$ cat src/rtl/nes_pkg.sv
// Shared types and constants for the NES gamepad interface: FSM states,
// frame length and the bit position of each button in the decoded vector.
package nes_pkg;

   typedef enum logic [2:0] {
      IDLE   = 3'd0,
      LATCH  = 3'd1,
      PULSE  = 3'd2,
      SAMPLE = 3'd3,
      UPDATE = 3'd4
   } nes_state_e;

   localparam int NES_BITS   = 8;

   localparam int BTN_A      = 7;
   localparam int BTN_B      = 6;
   localparam int BTN_SELECT = 5;
   localparam int BTN_START  = 4;
   localparam int BTN_UP     = 3;
   localparam int BTN_DOWN   = 2;
   localparam int BTN_LEFT   = 1;
   localparam int BTN_RIGHT  = 0;

endpackage

$ cat src/rtl/nes_tick_gen.sv
// Free-running divider producing a one-cycle tick every HALF_CYCLES clocks;
// one tick is one half-period of the pad latch/clock protocol.
module nes_tick_gen #(
   parameter int HALF_CYCLES = 300
) (
   input  logic clk,
   input  logic reset,
   output logic tick
);

   localparam int CW = (HALF_CYCLES > 1) ? $clog2(HALF_CYCLES) : 1;
   localparam logic [CW-1:0] LAST = CW'(HALF_CYCLES - 1);

   logic [CW-1:0] div_q, div_d;

   // With HALF_CYCLES=1 the counter sits at 0 and tick is permanently high.
   assign tick = (div_q == LAST);

   always_comb begin
      div_d = tick ? '0 : div_q + 1'b1;
   end

   always_ff @(posedge clk) begin
      if (reset) div_q <= '0;
      else       div_q <= div_d;
   end

endmodule

$ cat src/rtl/nes_pad_controller.sv
// Polls the NES pad shift register, deserialises the 8 buttons and derives
// the add/subtract select plus Select/Start press events for the datapath.
module nes_pad_controller
   import nes_pkg::*;
#(
   parameter int HALF_CYCLES = 300,
   parameter int POLL_TICKS  = 2000
) (
   input  logic       clk,
   input  logic       reset,
   input  logic       nes_data,
   output logic       nes_latch,
   output logic       nes_clk,
   output logic [7:0] buttons,
   output logic       buttons_valid,
   output logic       mux_select,
   output logic       select_pulse,
   output logic       start_pulse
);

   localparam int PW = (POLL_TICKS > 1) ? $clog2(POLL_TICKS) : 1;
   localparam logic [PW-1:0] POLL_LAST = PW'(POLL_TICKS - 1);

   logic                tick;
   nes_state_e          state_q, state_d;
   logic [PW-1:0]       poll_q, poll_d;
   logic [2:0]          bit_q, bit_d;
   logic [NES_BITS-1:0] shift_q, shift_d;

   logic                latch_q, latch_d;
   logic                nclk_q, nclk_d;
   logic [NES_BITS-1:0] buttons_q, buttons_d;
   logic                valid_q, valid_d;
   logic                mux_q, mux_d;
   logic                sel_q, sel_d;
   logic                start_q, start_d;
   logic [NES_BITS-1:0] new_w;
   logic                upd_w;

   nes_tick_gen #(.HALF_CYCLES(HALF_CYCLES)) u_tick (
      .clk   (clk),
      .reset (reset),
      .tick  (tick)
   );

   // poll_q counts IDLE ticks, then is reused to time the two latch ticks.
   always_comb begin
      state_d = state_q;
      poll_d  = poll_q;
      bit_d   = bit_q;
      shift_d = shift_q;
      case (state_q)
         IDLE: if (tick) begin
            if (poll_q == POLL_LAST) begin
               poll_d  = '0;
               state_d = LATCH;
            end else begin
               poll_d = poll_q + 1'b1;
            end
         end
         LATCH: if (tick) begin
            if (poll_q == PW'(1)) begin
               poll_d  = '0;
               shift_d = {shift_q[NES_BITS-2:0], ~nes_data};
               bit_d   = 3'd1;
               state_d = PULSE;
            end else begin
               poll_d = poll_q + 1'b1;
            end
         end
         PULSE: if (tick) state_d = SAMPLE;
         SAMPLE: if (tick) begin
            shift_d = {shift_q[NES_BITS-2:0], ~nes_data};
            bit_d   = bit_q + 1'b1;
            state_d = (bit_q == 3'(NES_BITS - 1)) ? UPDATE : PULSE;
         end
         UPDATE: state_d = IDLE;
         default: state_d = IDLE;
      endcase
   end

   // Outputs are registered from the next state so the pins and the event
   // pulses line up exactly with the state they belong to.
   always_comb begin
      upd_w     = (state_d == UPDATE);
      new_w     = shift_d & ~buttons_q;
      latch_d   = (state_d == LATCH);
      nclk_d    = (state_d == PULSE);
      valid_d   = upd_w;
      buttons_d = upd_w ? shift_d : buttons_q;
      sel_d     = upd_w & new_w[BTN_SELECT];
      start_d   = upd_w & new_w[BTN_START];
      mux_d     = mux_q;
      if (upd_w) begin
         if (new_w[BTN_A])      mux_d = 1'b0;
         else if (new_w[BTN_B]) mux_d = 1'b1;
      end
   end

   always_ff @(posedge clk) begin
      if (reset) begin
         state_q   <= IDLE;
         poll_q    <= '0;
         bit_q     <= '0;
         shift_q   <= '0;
         latch_q   <= 1'b0;
         nclk_q    <= 1'b0;
         buttons_q <= '0;
         valid_q   <= 1'b0;
         mux_q     <= 1'b0;
         sel_q     <= 1'b0;
         start_q   <= 1'b0;
      end else begin
         state_q   <= state_d;
         poll_q    <= poll_d;
         bit_q     <= bit_d;
         shift_q   <= shift_d;
         latch_q   <= latch_d;
         nclk_q    <= nclk_d;
         buttons_q <= buttons_d;
         valid_q   <= valid_d;
         mux_q     <= mux_d;
         sel_q     <= sel_d;
         start_q   <= start_d;
      end
   end

   assign nes_latch     = latch_q;
   assign nes_clk       = nclk_q;
   assign buttons       = buttons_q;
   assign buttons_valid = valid_q;
   assign mux_select    = mux_q;
   assign select_pulse  = sel_q;
   assign start_pulse   = start_q;

endmodule

$ cat config.mk
export PLATFORM = ihp-sg13g2
export DESIGN_NAME = nes_pad_controller
export DESIGN_NICKNAME = d
export VERILOG_FILES = /design/src/rtl/nes_pkg.sv /design/src/rtl/nes_tick_gen.sv /design/src/rtl/nes_pad_controller.sv
export SDC_FILE = /design/constraint.sdc
export NUM_CORES = 1
export LEC_CHECK = 0
export BUFFER_PORTS_ARGS = -buffer_cell sg13g2_buf_2
export CAP_MARGIN = 0
export CORE_UTILIZATION = 30
export DETAILED_ROUTE_END_ITERATION = 16
export PLACE_DENSITY_LB_ADDON = 0.12
export SLEW_MARGIN = 20
export SYNTH_ARGS = -nofsm -noshare
export SYNTH_HDL_FRONTEND = slang
export SYNTH_SLANG_ARGS = --single-unit
$ cat constraint.sdc
create_clock -name clk -period 1.37 [get_ports clk]
set_input_delay 0.274 -clock clk [delete_from_list [all_inputs] [get_ports clk]]
set_output_delay 0.274 -clock clk [all_outputs]
set_load 0.005 [all_outputs]
==> qor.yml, run 1 <==
sta:
  maxSlewViolCount: 0
  min_period_ns: 1.28
  max_clock_freq_mhz: 782
  tns_ns: 0
  slew_headroom_pct: 91.5
  hold_slack_ns: 0.197
  fin_crit_sh_pct: 93.4
  setup_viol: 0
  final-hold-violation-count: 0
  worstMarginPinSlew_ns: 0.212
  finClkSkew_ns: 0.00518
  fanout_violations: 0
  rsz0062_at_grt: "true"
global_routing:
  grt_start_max_net_pins: 9
  grt_pass1_wl_mm: 10.9
  grt_pass1_vias: 1812
  grt_usage_pct: 4.21
  antenna_found_initial: 0
  overflow: 0
layout:
  design_area_um2: 5010
  area_growth_pct: 23.1
  n_antenna_cell: 0
  fin_nets: 336
  drive_gt1_share_pct: 15.4
floorplanning:
  taps: 0
  num_rows: 30
  die-area_um2: 23000
  die_w_um: 151
  die_h_um: 151
  io_pins: 17
  start_util_pct: 30.9
  coreArea_um2: 13200
drt:
  wire_per_inst_um: 20.5
  firstDrtPassIters: 4
  routed_wl_mm: 6.79
  post_drt_via_cell_ratio: 5.25
  vias: 1742
  drc: 0
  ant_nets: 0
  drtIter0Drc: 69
critical_path:
  worstPathRequired_ns: 1.48
  startpoint: "poll_q[2]"
  cp-start-kind: "flip-flop"
  arrival_ns: 1.39
  crit_fanout: 6
  reg2reg_slack_ns: 0.09
  r2r_end: "buttons[2]"
  timing.rr.start: "poll_q[2]"
  worst_setup_path_end_kind: "flip-flop"
  critPathKind: "reg -> reg"
  worst_r2r_path_depth: 7
logic_synthesis:
  synth_cell_type_count: 32
  synth_area_leaders: "dfrbpq_1 57%, nor2_1 7.1%, xor2_1 3.6%"
  synth_seq_cells: 47
  yosysSeqAreaShare_pct: 56.6
  yosysTopAreaCell: "dfrbpq_1"
  netlist_area_um2: 4070
  synth_common_cells: "47 x dfrbpq_1, 40 x nor2_1, 15 x inv_1"
  yosysMostFrequentCell: "dfrbpq_1"
  synth.top_cell.area_share_pct: 56.6
  synth-main-ff-cell: "dfrbpq_1"
  ys_warn_count: 1
  synthCells: 229
  avgSynthCellArea_um2: 17.8
clock_tree:
  clockBufferDepth: 2
  numCtsBuffers: 9
  clock-sinks: 47
  cts_tree: "done"
  cts-root-buf: "buf_4"
  clkLatencyLatePin_ns: 0.23
  h-tree-depth: 3
  clk_pin_slew_ns: 0.05
run:
  max-cap-violations: 0
power:
  p_leak_nw: 519
  fin_total_pwr_mw: 2.46
  p_sw_share_pct: 14.1
  p_clk_share_pct: 22.5
  power_switching_mw: 0.348
  pwr-share-seq_pct: 75.6
  peakVddDrop_uv: 2740
  pwr-share-comb_pct: 1.9
  p_int_mw: 2.11
  p_per_area_nw_per_um2: 491
place:
  hpwl_mm: 5.09
  gp_congestion: 0.465
  port_buffers: 16
  dpl_cell_area_um2: 4700
worst_hold_path:
  worstHoldEndpoint: "u_tick.div_q[0]"
  min_from: "reset"
  hold_class: "in -> reg"
  whs_path_depth: 2
outcome:
  outcome: "finished clean"
-- metrics by stage --
stage | cells | setup WS, ns | utilization (%)
floorplan | 275 | 0.0489 | -
global placement | 315 | -0.0153 | 35.7
detailed placement | 315 | -0.0128 | 35.7
CTS | 326 | 0.00579 | 36.8
global route | 332 | -0.0223 | 38.1
finish | 332 | 0.0910 | 38.1
-- cells in the final DEF, fill, tap and decap left out, drive strengths merged, types with 5 or more instances in the layout --
cell type	Yosys	final
dfrbpq	47	47
nand2	10	10
nor3	6	6
nand4	8	8
xnor2	9	9
buf	9	65
xor2	10	10
tiehi	1	47
a21oi	14	14
o21ai	13	13
or2	5	5
nor2	41	41
inv	15	16
nor4	5	5
mux2	6	6
nand3	9	9
-- sequential cells by signal, summed over array words and instances (netlist names) --
register       flops
nes_latch          1
mux_select         1
u_tick.div_q       9
bit_q              3
nes_clk            1
select_pulse       1
state_q            2
poll_q            11
buttons            8
buttons_valid      1
shift_q            8
start_pulse        1
-- power groups by stage --
stage / logic [mW] / registers [mW] / clock network [mW]
2_1_floorplan: 0.0305 / 1.89 / 0
3_3_place_gp: 0.0454 / 1.88 / 0
3_5_place_dp: 0.0451 / 1.88 / 0
4_1_cts: 0.0453 / 1.86 / 0.582
5_1_grt: 0.0553 / 1.86 / 0.636
6_report: 0.0466 / 1.86 / 0.554
-- worst max-delay path, cell delays in order, from the launching register on --
cell and delay, ns:
dfrbpq_1 0.21, or3_1 0.18, nor4_2 0.16, nor2_2 0.10, nor2_2 0.14, buf_2 0.12, mux2_1 0.19, a21oi_2 0.07
-- cell type report --
class | instances | area [um^2]
tie cells | 47 | 341
flip-flops and latches | 47 | 2300
inverters | 15 | 81.6
clock buffers | 9 | 131
multi-input cells | 157 | 1670
fillers | 881 | 8160
repair buffers | 56 | 486
clock inverters | 1 | 5.44
-- worst max path at each step --
stage                     cells past startpoint  slack, ns           end
final                                         7       0.09    buttons[2]
after global routing                          7      -0.02    buttons[2]
after CTS                                     8      0.006    buttons[3]
after detailed placement                      6      -0.01  select_pulse
after global placement                        6      -0.02  select_pulse
after floorplan                               7       0.05  select_pulse
-- metal layers --
metal / share of wire, % / vias up / routed length, um / GRT usage, %
Metal4: 0.57 / 0 / 39 / 0
Metal5: 0 / - / 0 / 0
Metal3: 47 / 10 / 3200 / 7.15
Metal1: - / 969 / - / -
Metal2: 52 / 763 / 3550 / 10.0
-- repair_timing --
action / 4_1_cts / 5_1_grt
setup buffers: 1 / 6
pin swaps: 1 / 9
resized for setup: 1 / 20
hold buffers: 0 / 0
setup endpoints to repair: 3 / 27
-- cell families after synthesis --
logic type	after synthesis	share of synthesized area [%]
XOR/XNOR	19	6.77
buffers and inverters	24	4.23
other	1	0.178
AND/OR/NAND/NOR	104	23.2
multiplexers	6	2.67
AO/OA/AOI/OAI	28	6.37
flip-flops	47	56.6
Note: power is estimated with default switching activity, not from simulation.
==> inputs of run 2 (changes only) <==
Settings changed: CORE_ASPECT_RATIO set to 0.5.
==> qor.yml, run 2 (synthesized netlist as in run 1, its figures left out) <==
outcome:
  outcome: "finished clean"
floorplanning:
  io_pins: 17  # unchanged
  start_util_pct: 31.2  # +0.34 points
  die_h_um: 117  # -23%
  taps: 0  # unchanged
  num_rows: 21  # -30%
  die_w_um: 200  # +32%
  coreArea_um2: 13000  # -1.1%
  die-area_um2: 23400  # +2.2%
critical_path:
  arrival_ns: 1.37  # -0.02 ns
  worstPathRequired_ns: 1.42  # -0.06 ns
  worst_setup_path_end_kind: "flip-flop"
  startpoint: "u_tick.div_q[1]"
  timing.rr.start: "u_tick.div_q[1]"
  crit_fanout: 6  # unchanged
  cp-start-kind: "flip-flop"
  critPathKind: "reg -> reg"
power:
  peakVddDrop_uv: 6310  # +130%
  p_leak_nw: 519  # about the same
  p_per_area_nw_per_um2: 549  # +12%
sta:
  worstMarginPinSlew_ns: 0.298  # +0.0855 ns
  max_clock_freq_mhz: 760  # -2.7%
  finClkSkew_ns: 0.00273  # -0.00245 ns
  slew_headroom_pct: 88.1  # -3.4 points
  final-hold-violation-count: 0  # unchanged
  rsz0062_at_grt: "true"
  fin_crit_sh_pct: 96.0  # +2.6 points
  setup_viol: 0  # unchanged
  fanout_violations: 0  # unchanged
  maxSlewViolCount: 0  # unchanged
  fin_ws_ns: 0.0548  # -0.0362 ns
  tns_ns: 0  # unchanged
  min_period_ns: 1.32  # +0.0362 ns
drt:
  wl_metal4_um: 43  # +10%
  wl_metal3_mm: 3.10  # -3.2%
  vias: 1683  # -3.4%
  drtIter0Drc: 60  # -13%
  post_drt_via_cell_ratio: 5.21  # -0.69%
  ant_nets: 0  # unchanged
  drc: 0  # unchanged
  wire_per_inst_um: 20.7  # +1.3%
  highest_layer: "Metal4"
  drt-metal2-wl_mm: 3.55  # unchanged
  firstDrtPassIters: 4  # unchanged
  routed_wl_mm: 6.69  # -1.4%
global_routing:
  overflow: 0  # unchanged
  grt_usage_pct: 4.12  # -0.093 points
  antenna_found_initial: 0  # unchanged
  grt_pass1_vias: 1831  # +1.0%
  grt_start_max_net_pins: 9  # unchanged
  grt_pass1_wl_mm: 10.8  # -0.73%
layout:
  drive_gt1_share_pct: 15.2  # -0.19 points
  n_antenna_cell: 0  # unchanged
  largest-register: "poll_q"
  fill_cells: 832  # -5.6%
  largestRegisters: "poll_q x11, u_tick.div_q x9"
  fin_nets: 327  # -2.7%
  layout_commonest_cell: "tiehi"
  mostFrequentLayoutCells: "47 x tiehi, 46 x dfrbpq_1, 37 x nor2_1"
  largest_reg_flops: 11  # unchanged
  area_growth_pct: 22.8
clock_tree:
  h-tree-depth: 3  # unchanged
  clockBufferDepth: 2  # unchanged
  cts_tree: "done"
  numCtsBuffers: 9  # unchanged
  clock-sinks: 47  # unchanged
  cts-root-buf: "buf_8"
  clk_pin_slew_ns: 0.03  # -0.02 ns
  clkLatencyLatePin_ns: 0.18  # -0.05 ns
place:
  place_ws_ns: -0.0132  # -0.000416 ns
  port_buffers: 16  # unchanged
  hpwl_mm: 5.02  # -1.5%
  gp_congestion: 0.455  # -2.2%
run:
  max-cap-violations: 0  # unchanged
worst_hold_path:
  min_from: "shift_q[6]"
  hold_class: "reg -> reg"
## run 2: metal layers
layer,track usage (%),up-vias
Metal1,-,952
Metal2,9.36,719
Metal3,7.29,12
Metal4,0,0
Metal5,0,-
## run 2: cell type report
class / instances / area, um^2 / area share, %
timing repair buffer: 47 / 394 / 7.88
inverter: 15 / 81.6 / 1.63
tie: 47 / 341 / 6.82
multi-input combinational: 157 / 1660 / 33.2
clock inverter: 1 / 5.44 / 0.109
clock buffer: 9 / 212 / 4.25
sequential: 47 / 2300 / 46.1
## run 2: where the power goes
| group | total (mW) | switching (mW) | internal [mW] |
|---|---|---|---|
| clock | 0.832 | 0.347 | 0.485 |
| sequential | 1.87 | 0.00184 | 1.87 |
| combinational | 0.0465 | 0.0364 | 0.0101 |
| total | 2.75 | 0.385 | 2.36 |
## run 2: critical path, cell delays in order (launching register included)
cell and delay, ns:
dfrbpq_1 0.18, and3_1 0.13, and4_1 0.18, buf_1 0.16
and2_1 0.15, buf_1 0.12, nand3_1 0.11, xor2_1 0.11
nor2_1 0.05
## run 2: final timing paths
path	endpoint	slack, ns	cells after the start
hold / removal	mux_select	0.29	1
setup / recovery	poll_q[2]	0.05	8
setup reg to reg	poll_q[2]	0.05	8
hold reg to reg	mux_select	0.29	1
## run 2: what timing repair did
item / CTS / global route
setup endpoints to repair: 1 / 26
gates resized for setup: 0 / 18
hold buffers: 0 / 0
setup buffers: 1 / 1
pin swaps: 1 / 8
## run 2: through the flow
stage / area (um^2) / std cells / hold WS, ns / total power [mW] / utilization [%]
floorplan: 4410 / 275 / 0.262 / 1.92 / -
global placement: 4670 / 311 / 0.279 / 1.93 / 35.9
detailed placement: 4670 / 311 / 0.281 / 1.93 / 35.9
CTS: 4900 / 322 / 0.287 / 2.77 / 37.6
global route: 5000 / 323 / 0.289 / 2.83 / 38.4
finish: 5000 / 323 / 0.291 / 2.75 / 38.4
==> inputs of run 3 (changes only) <==
Settings changed: SYNTH_HIERARCHICAL set to 1.
==> qor.yml, run 3 <==
floorplanning:
  die_w_um: 200  # about the same
  io_pins: 17  # unchanged
  num_rows: 21  # unchanged
  die-area_um2: 23400  # about the same
  coreArea_um2: 13000  # unchanged
  start_util_pct: 31.2  # about the same
  die_h_um: 117  # about the same
  taps: 0  # unchanged
worst_hold_path:
  hold_class: "reg -> reg"
logic_synthesis:
  synth_compound_area_share_pct: 8.38  # +2.0 points
  synth_area_leaders: "dfrbpq_1 57%, nor2_1 6.4%, xor2_1 4.6%"
  synth-main-ff-cell: "dfrbpq_1"
  synthCells: 226  # -1.3%
  synth_common_cells: "47 x dfrbpq_1, 36 x nor2_1, 17 x o21ai_1"
  synth.top_cell.area_share_pct: 56.6  # about the same
  avgSynthCellArea_um2: 18.0  # +1.3%
  ys_warn_count: 4  # +3
  netlist_area_um2: 4070  # about the same
  yosysSeqAreaShare_pct: 56.6  # about the same
  synth-simple-area-share_pct: 21.3  # -2.0 points
  yosysMostFrequentCell: "dfrbpq_1"
  synthMuxAreaShare_pct: 3.66  # +0.98 points
  synth_cell_type_count: 33  # +3.1%
  yosysTopAreaCell: "dfrbpq_1"
  synth-xor-area-share_pct: 6.06  # -0.71 points
  synth_comb_area_leader: "simple AND/OR/NAND/NOR gates"
  synth_seq_cells: 47  # unchanged
drt:
  post_drt_via_cell_ratio: 5.01  # -3.9%
  firstDrtPassIters: 4  # unchanged
  drtIter0Drc: 43  # -28%
  wl_metal4_um: 28  # -35%
  routed_wl_mm: 6.61  # -1.2%
  drt-metal2-wl_mm: 3.59  # +1.0%
  wl_metal3_mm: 3.00  # -3.3%
  drc: 0  # unchanged
  vias: 1742  # +3.5%
  wire_per_inst_um: 19.0  # -8.3%
  ant_nets: 0  # unchanged
sta:
  setup_viol: 20  # +20
  worstMarginPinSlew_ns: 0.311  # +0.0139 ns
  min_period_ns: 1.44  # +0.130 ns
  slew_headroom_pct: 87.6  # -0.55 points
  fanout_violations: 0  # unchanged
  fin_ws_ns: -0.0748  # -0.130 ns
  maxSlewViolCount: 0  # unchanged
  rsz0062_at_grt: "true"
  final-hold-violation-count: 0  # unchanged
  fin_crit_sh_pct: 105  # +9.5 points
  max_clock_freq_mhz: 692  # -9.0%
  finClkSkew_ns: 0.00366  # +0.000932 ns
global_routing:
  antenna_found_initial: 0  # unchanged
  overflow: 0  # unchanged
  grt_start_max_net_pins: 9  # unchanged
  grt_pass1_vias: 1868  # +2.0%
  grt_pass1_wl_mm: 10.9  # +1.0%
  grt_usage_pct: 4.10  # -0.021 points
layout:
  n_antenna_cell: 0  # unchanged
  layout_commonest_cell: "tiehi"
  largestRegisters: "poll_q x11, u_tick/div_q x9"
  design_area_um2: 5220  # +4.4%
  mostFrequentLayoutCells: "47 x tiehi, 46 x buf_1, 45 x dfrbpq_1"
  largest-register: "poll_q"
  drive_gt1_share_pct: 17.0  # +1.8 points
  finish.utilization_pct: 40.0  # +1.7 points
  area_growth_pct: 28.2
  largest_reg_flops: 11  # unchanged
  fin_nets: 346  # +5.8%
  fill_cells: 839  # +0.84%
clock_tree:
  cts-root-buf: "buf_8"
  h-tree-depth: 3  # unchanged
  clkLatencyLatePin_ns: 0.18  # about the same
  numCtsBuffers: 9  # unchanged
  clockBufferDepth: 2  # unchanged
  clk_pin_slew_ns: 0.03  # about the same
  cts_hold_buf: 0  # unchanged
  cts_tree: "done"
  clock-sinks: 47  # unchanged
power:
  fin_total_pwr_mw: 2.81  # +2.2%
  peakVddDrop_uv: 5960  # -5.6%
  p_leak_nw: 504  # -2.9%
  p_per_area_nw_per_um2: 538  # -2.0%
place:
  dpl_cell_area_um2: 4800  # +2.6%
  gp_congestion: 0.436  # -4.3%
  hpwl_mm: 4.97  # -1.0%
  port_buffers: 16  # unchanged
critical_path:
  cp-start-kind: "flip-flop"
  crit_fanout: 5  # -1
  critPathKind: "reg -> reg"
  worstPathRequired_ns: 1.43  # about the same
  worst_setup_path_end_kind: "flip-flop"
  arrival_ns: 1.50  # +0.13 ns
outcome:
  violations: "setup timing"
  outcome: "complete, but fails checks"
run:
  max-cap-violations: 0  # unchanged
## run 3: cell types whose count changed in the layout (fill, tap and decap cells not counted), sizes merged, moves of 3 or more
cell,change
buf,+26
xnor2,-5
nor2,-4
o21ai,+4
nand3b,-3
nor4,-3
xor2,+3
## run 3: cells by family after synthesis
group	Yosys count
other cells	2
flops	47
xor+xnor	17
mux	8
buf+inv	22
simple gates	95
compound gates	35
## run 3: final timing paths
path / endpoint / slack (ns) / cells past startpoint / startpoint
worst max-delay path: shift_q[4] / -0.07 / 10 / u_tick/div_q[7]
worst min-delay path: start_pulse / 0.29 / 1 / buttons[4]
worst max register to register: shift_q[4] / -0.07 / 10 / u_tick/div_q[7]
worst min register to register: start_pulse / 0.29 / 1 / buttons[4]
## run 3: worst max-delay path: stages, from the launching register on
cell and delay (ns):
dfrbpq_1 0.17, nand2b_1 0.09, or4_1 0.22, nor2_2 0.13, buf_1 0.11, nand2_2 0.05
a21oi_2 0.13, buf_1 0.11, mux2_2 0.19, buf_1 0.08, nor2_2 0.05
## run 3: metal layers
metal / track usage, % / vias to the layer above / share of wire, %
Metal5: 0 / - / 0
Metal1: - / 997 / -
Metal3: 7.07 / 6 / 45
Metal4: 0 / 0 / 0.42
Metal2: 9.55 / 739 / 54
## run 3: power breakdown
part / internal (mW) / switching [mW] / total (mW)
sequential: 1.87 / 0.00183 / 1.87
combinational: 0.0101 / 0.0362 / 0.0463
clock: 0.534 / 0.358 / 0.892
total: 2.41 / 0.396 / 2.81
## run 3: layout make-up
| class | instances | area (um^2) | share of cell area (%) |
|---|---|---|---|
| sequential | 47 | 2310 | 44.2 |
| timing repair buffer | 67 | 564 | 10.8 |
| multi-input combinational | 155 | 1660 | 31.8 |
| clock inverter | 1 | 5.44 | 0.104 |
| clock buffer | 15 | 256 | 4.90 |
| tie | 47 | 341 | 6.54 |
| inverter | 16 | 87.1 | 1.67 |
## run 3: per-stage QoR
stage / hold slack, ns / cells / worst slack, ns / setup TNS (ns)
2_1_floorplan: 0.260 / 271 / -0.100 / -0.178
3_3_place_gp: 0.270 / 320 / -0.0504 / -0.155
3_5_place_dp: 0.278 / 320 / -0.0628 / -0.359
4_1_cts: 0.287 / 343 / -0.0503 / -0.472
5_1_grt: 0.293 / 348 / -0.173 / -3.84
6_report: 0.289 / 348 / -0.0748 / -0.623
## run 3: repair_timing
item	CTS	global route
setup buffers	7	8
setup endpoints to repair	13	34
resized for setup	3	14
pin swaps	11	15
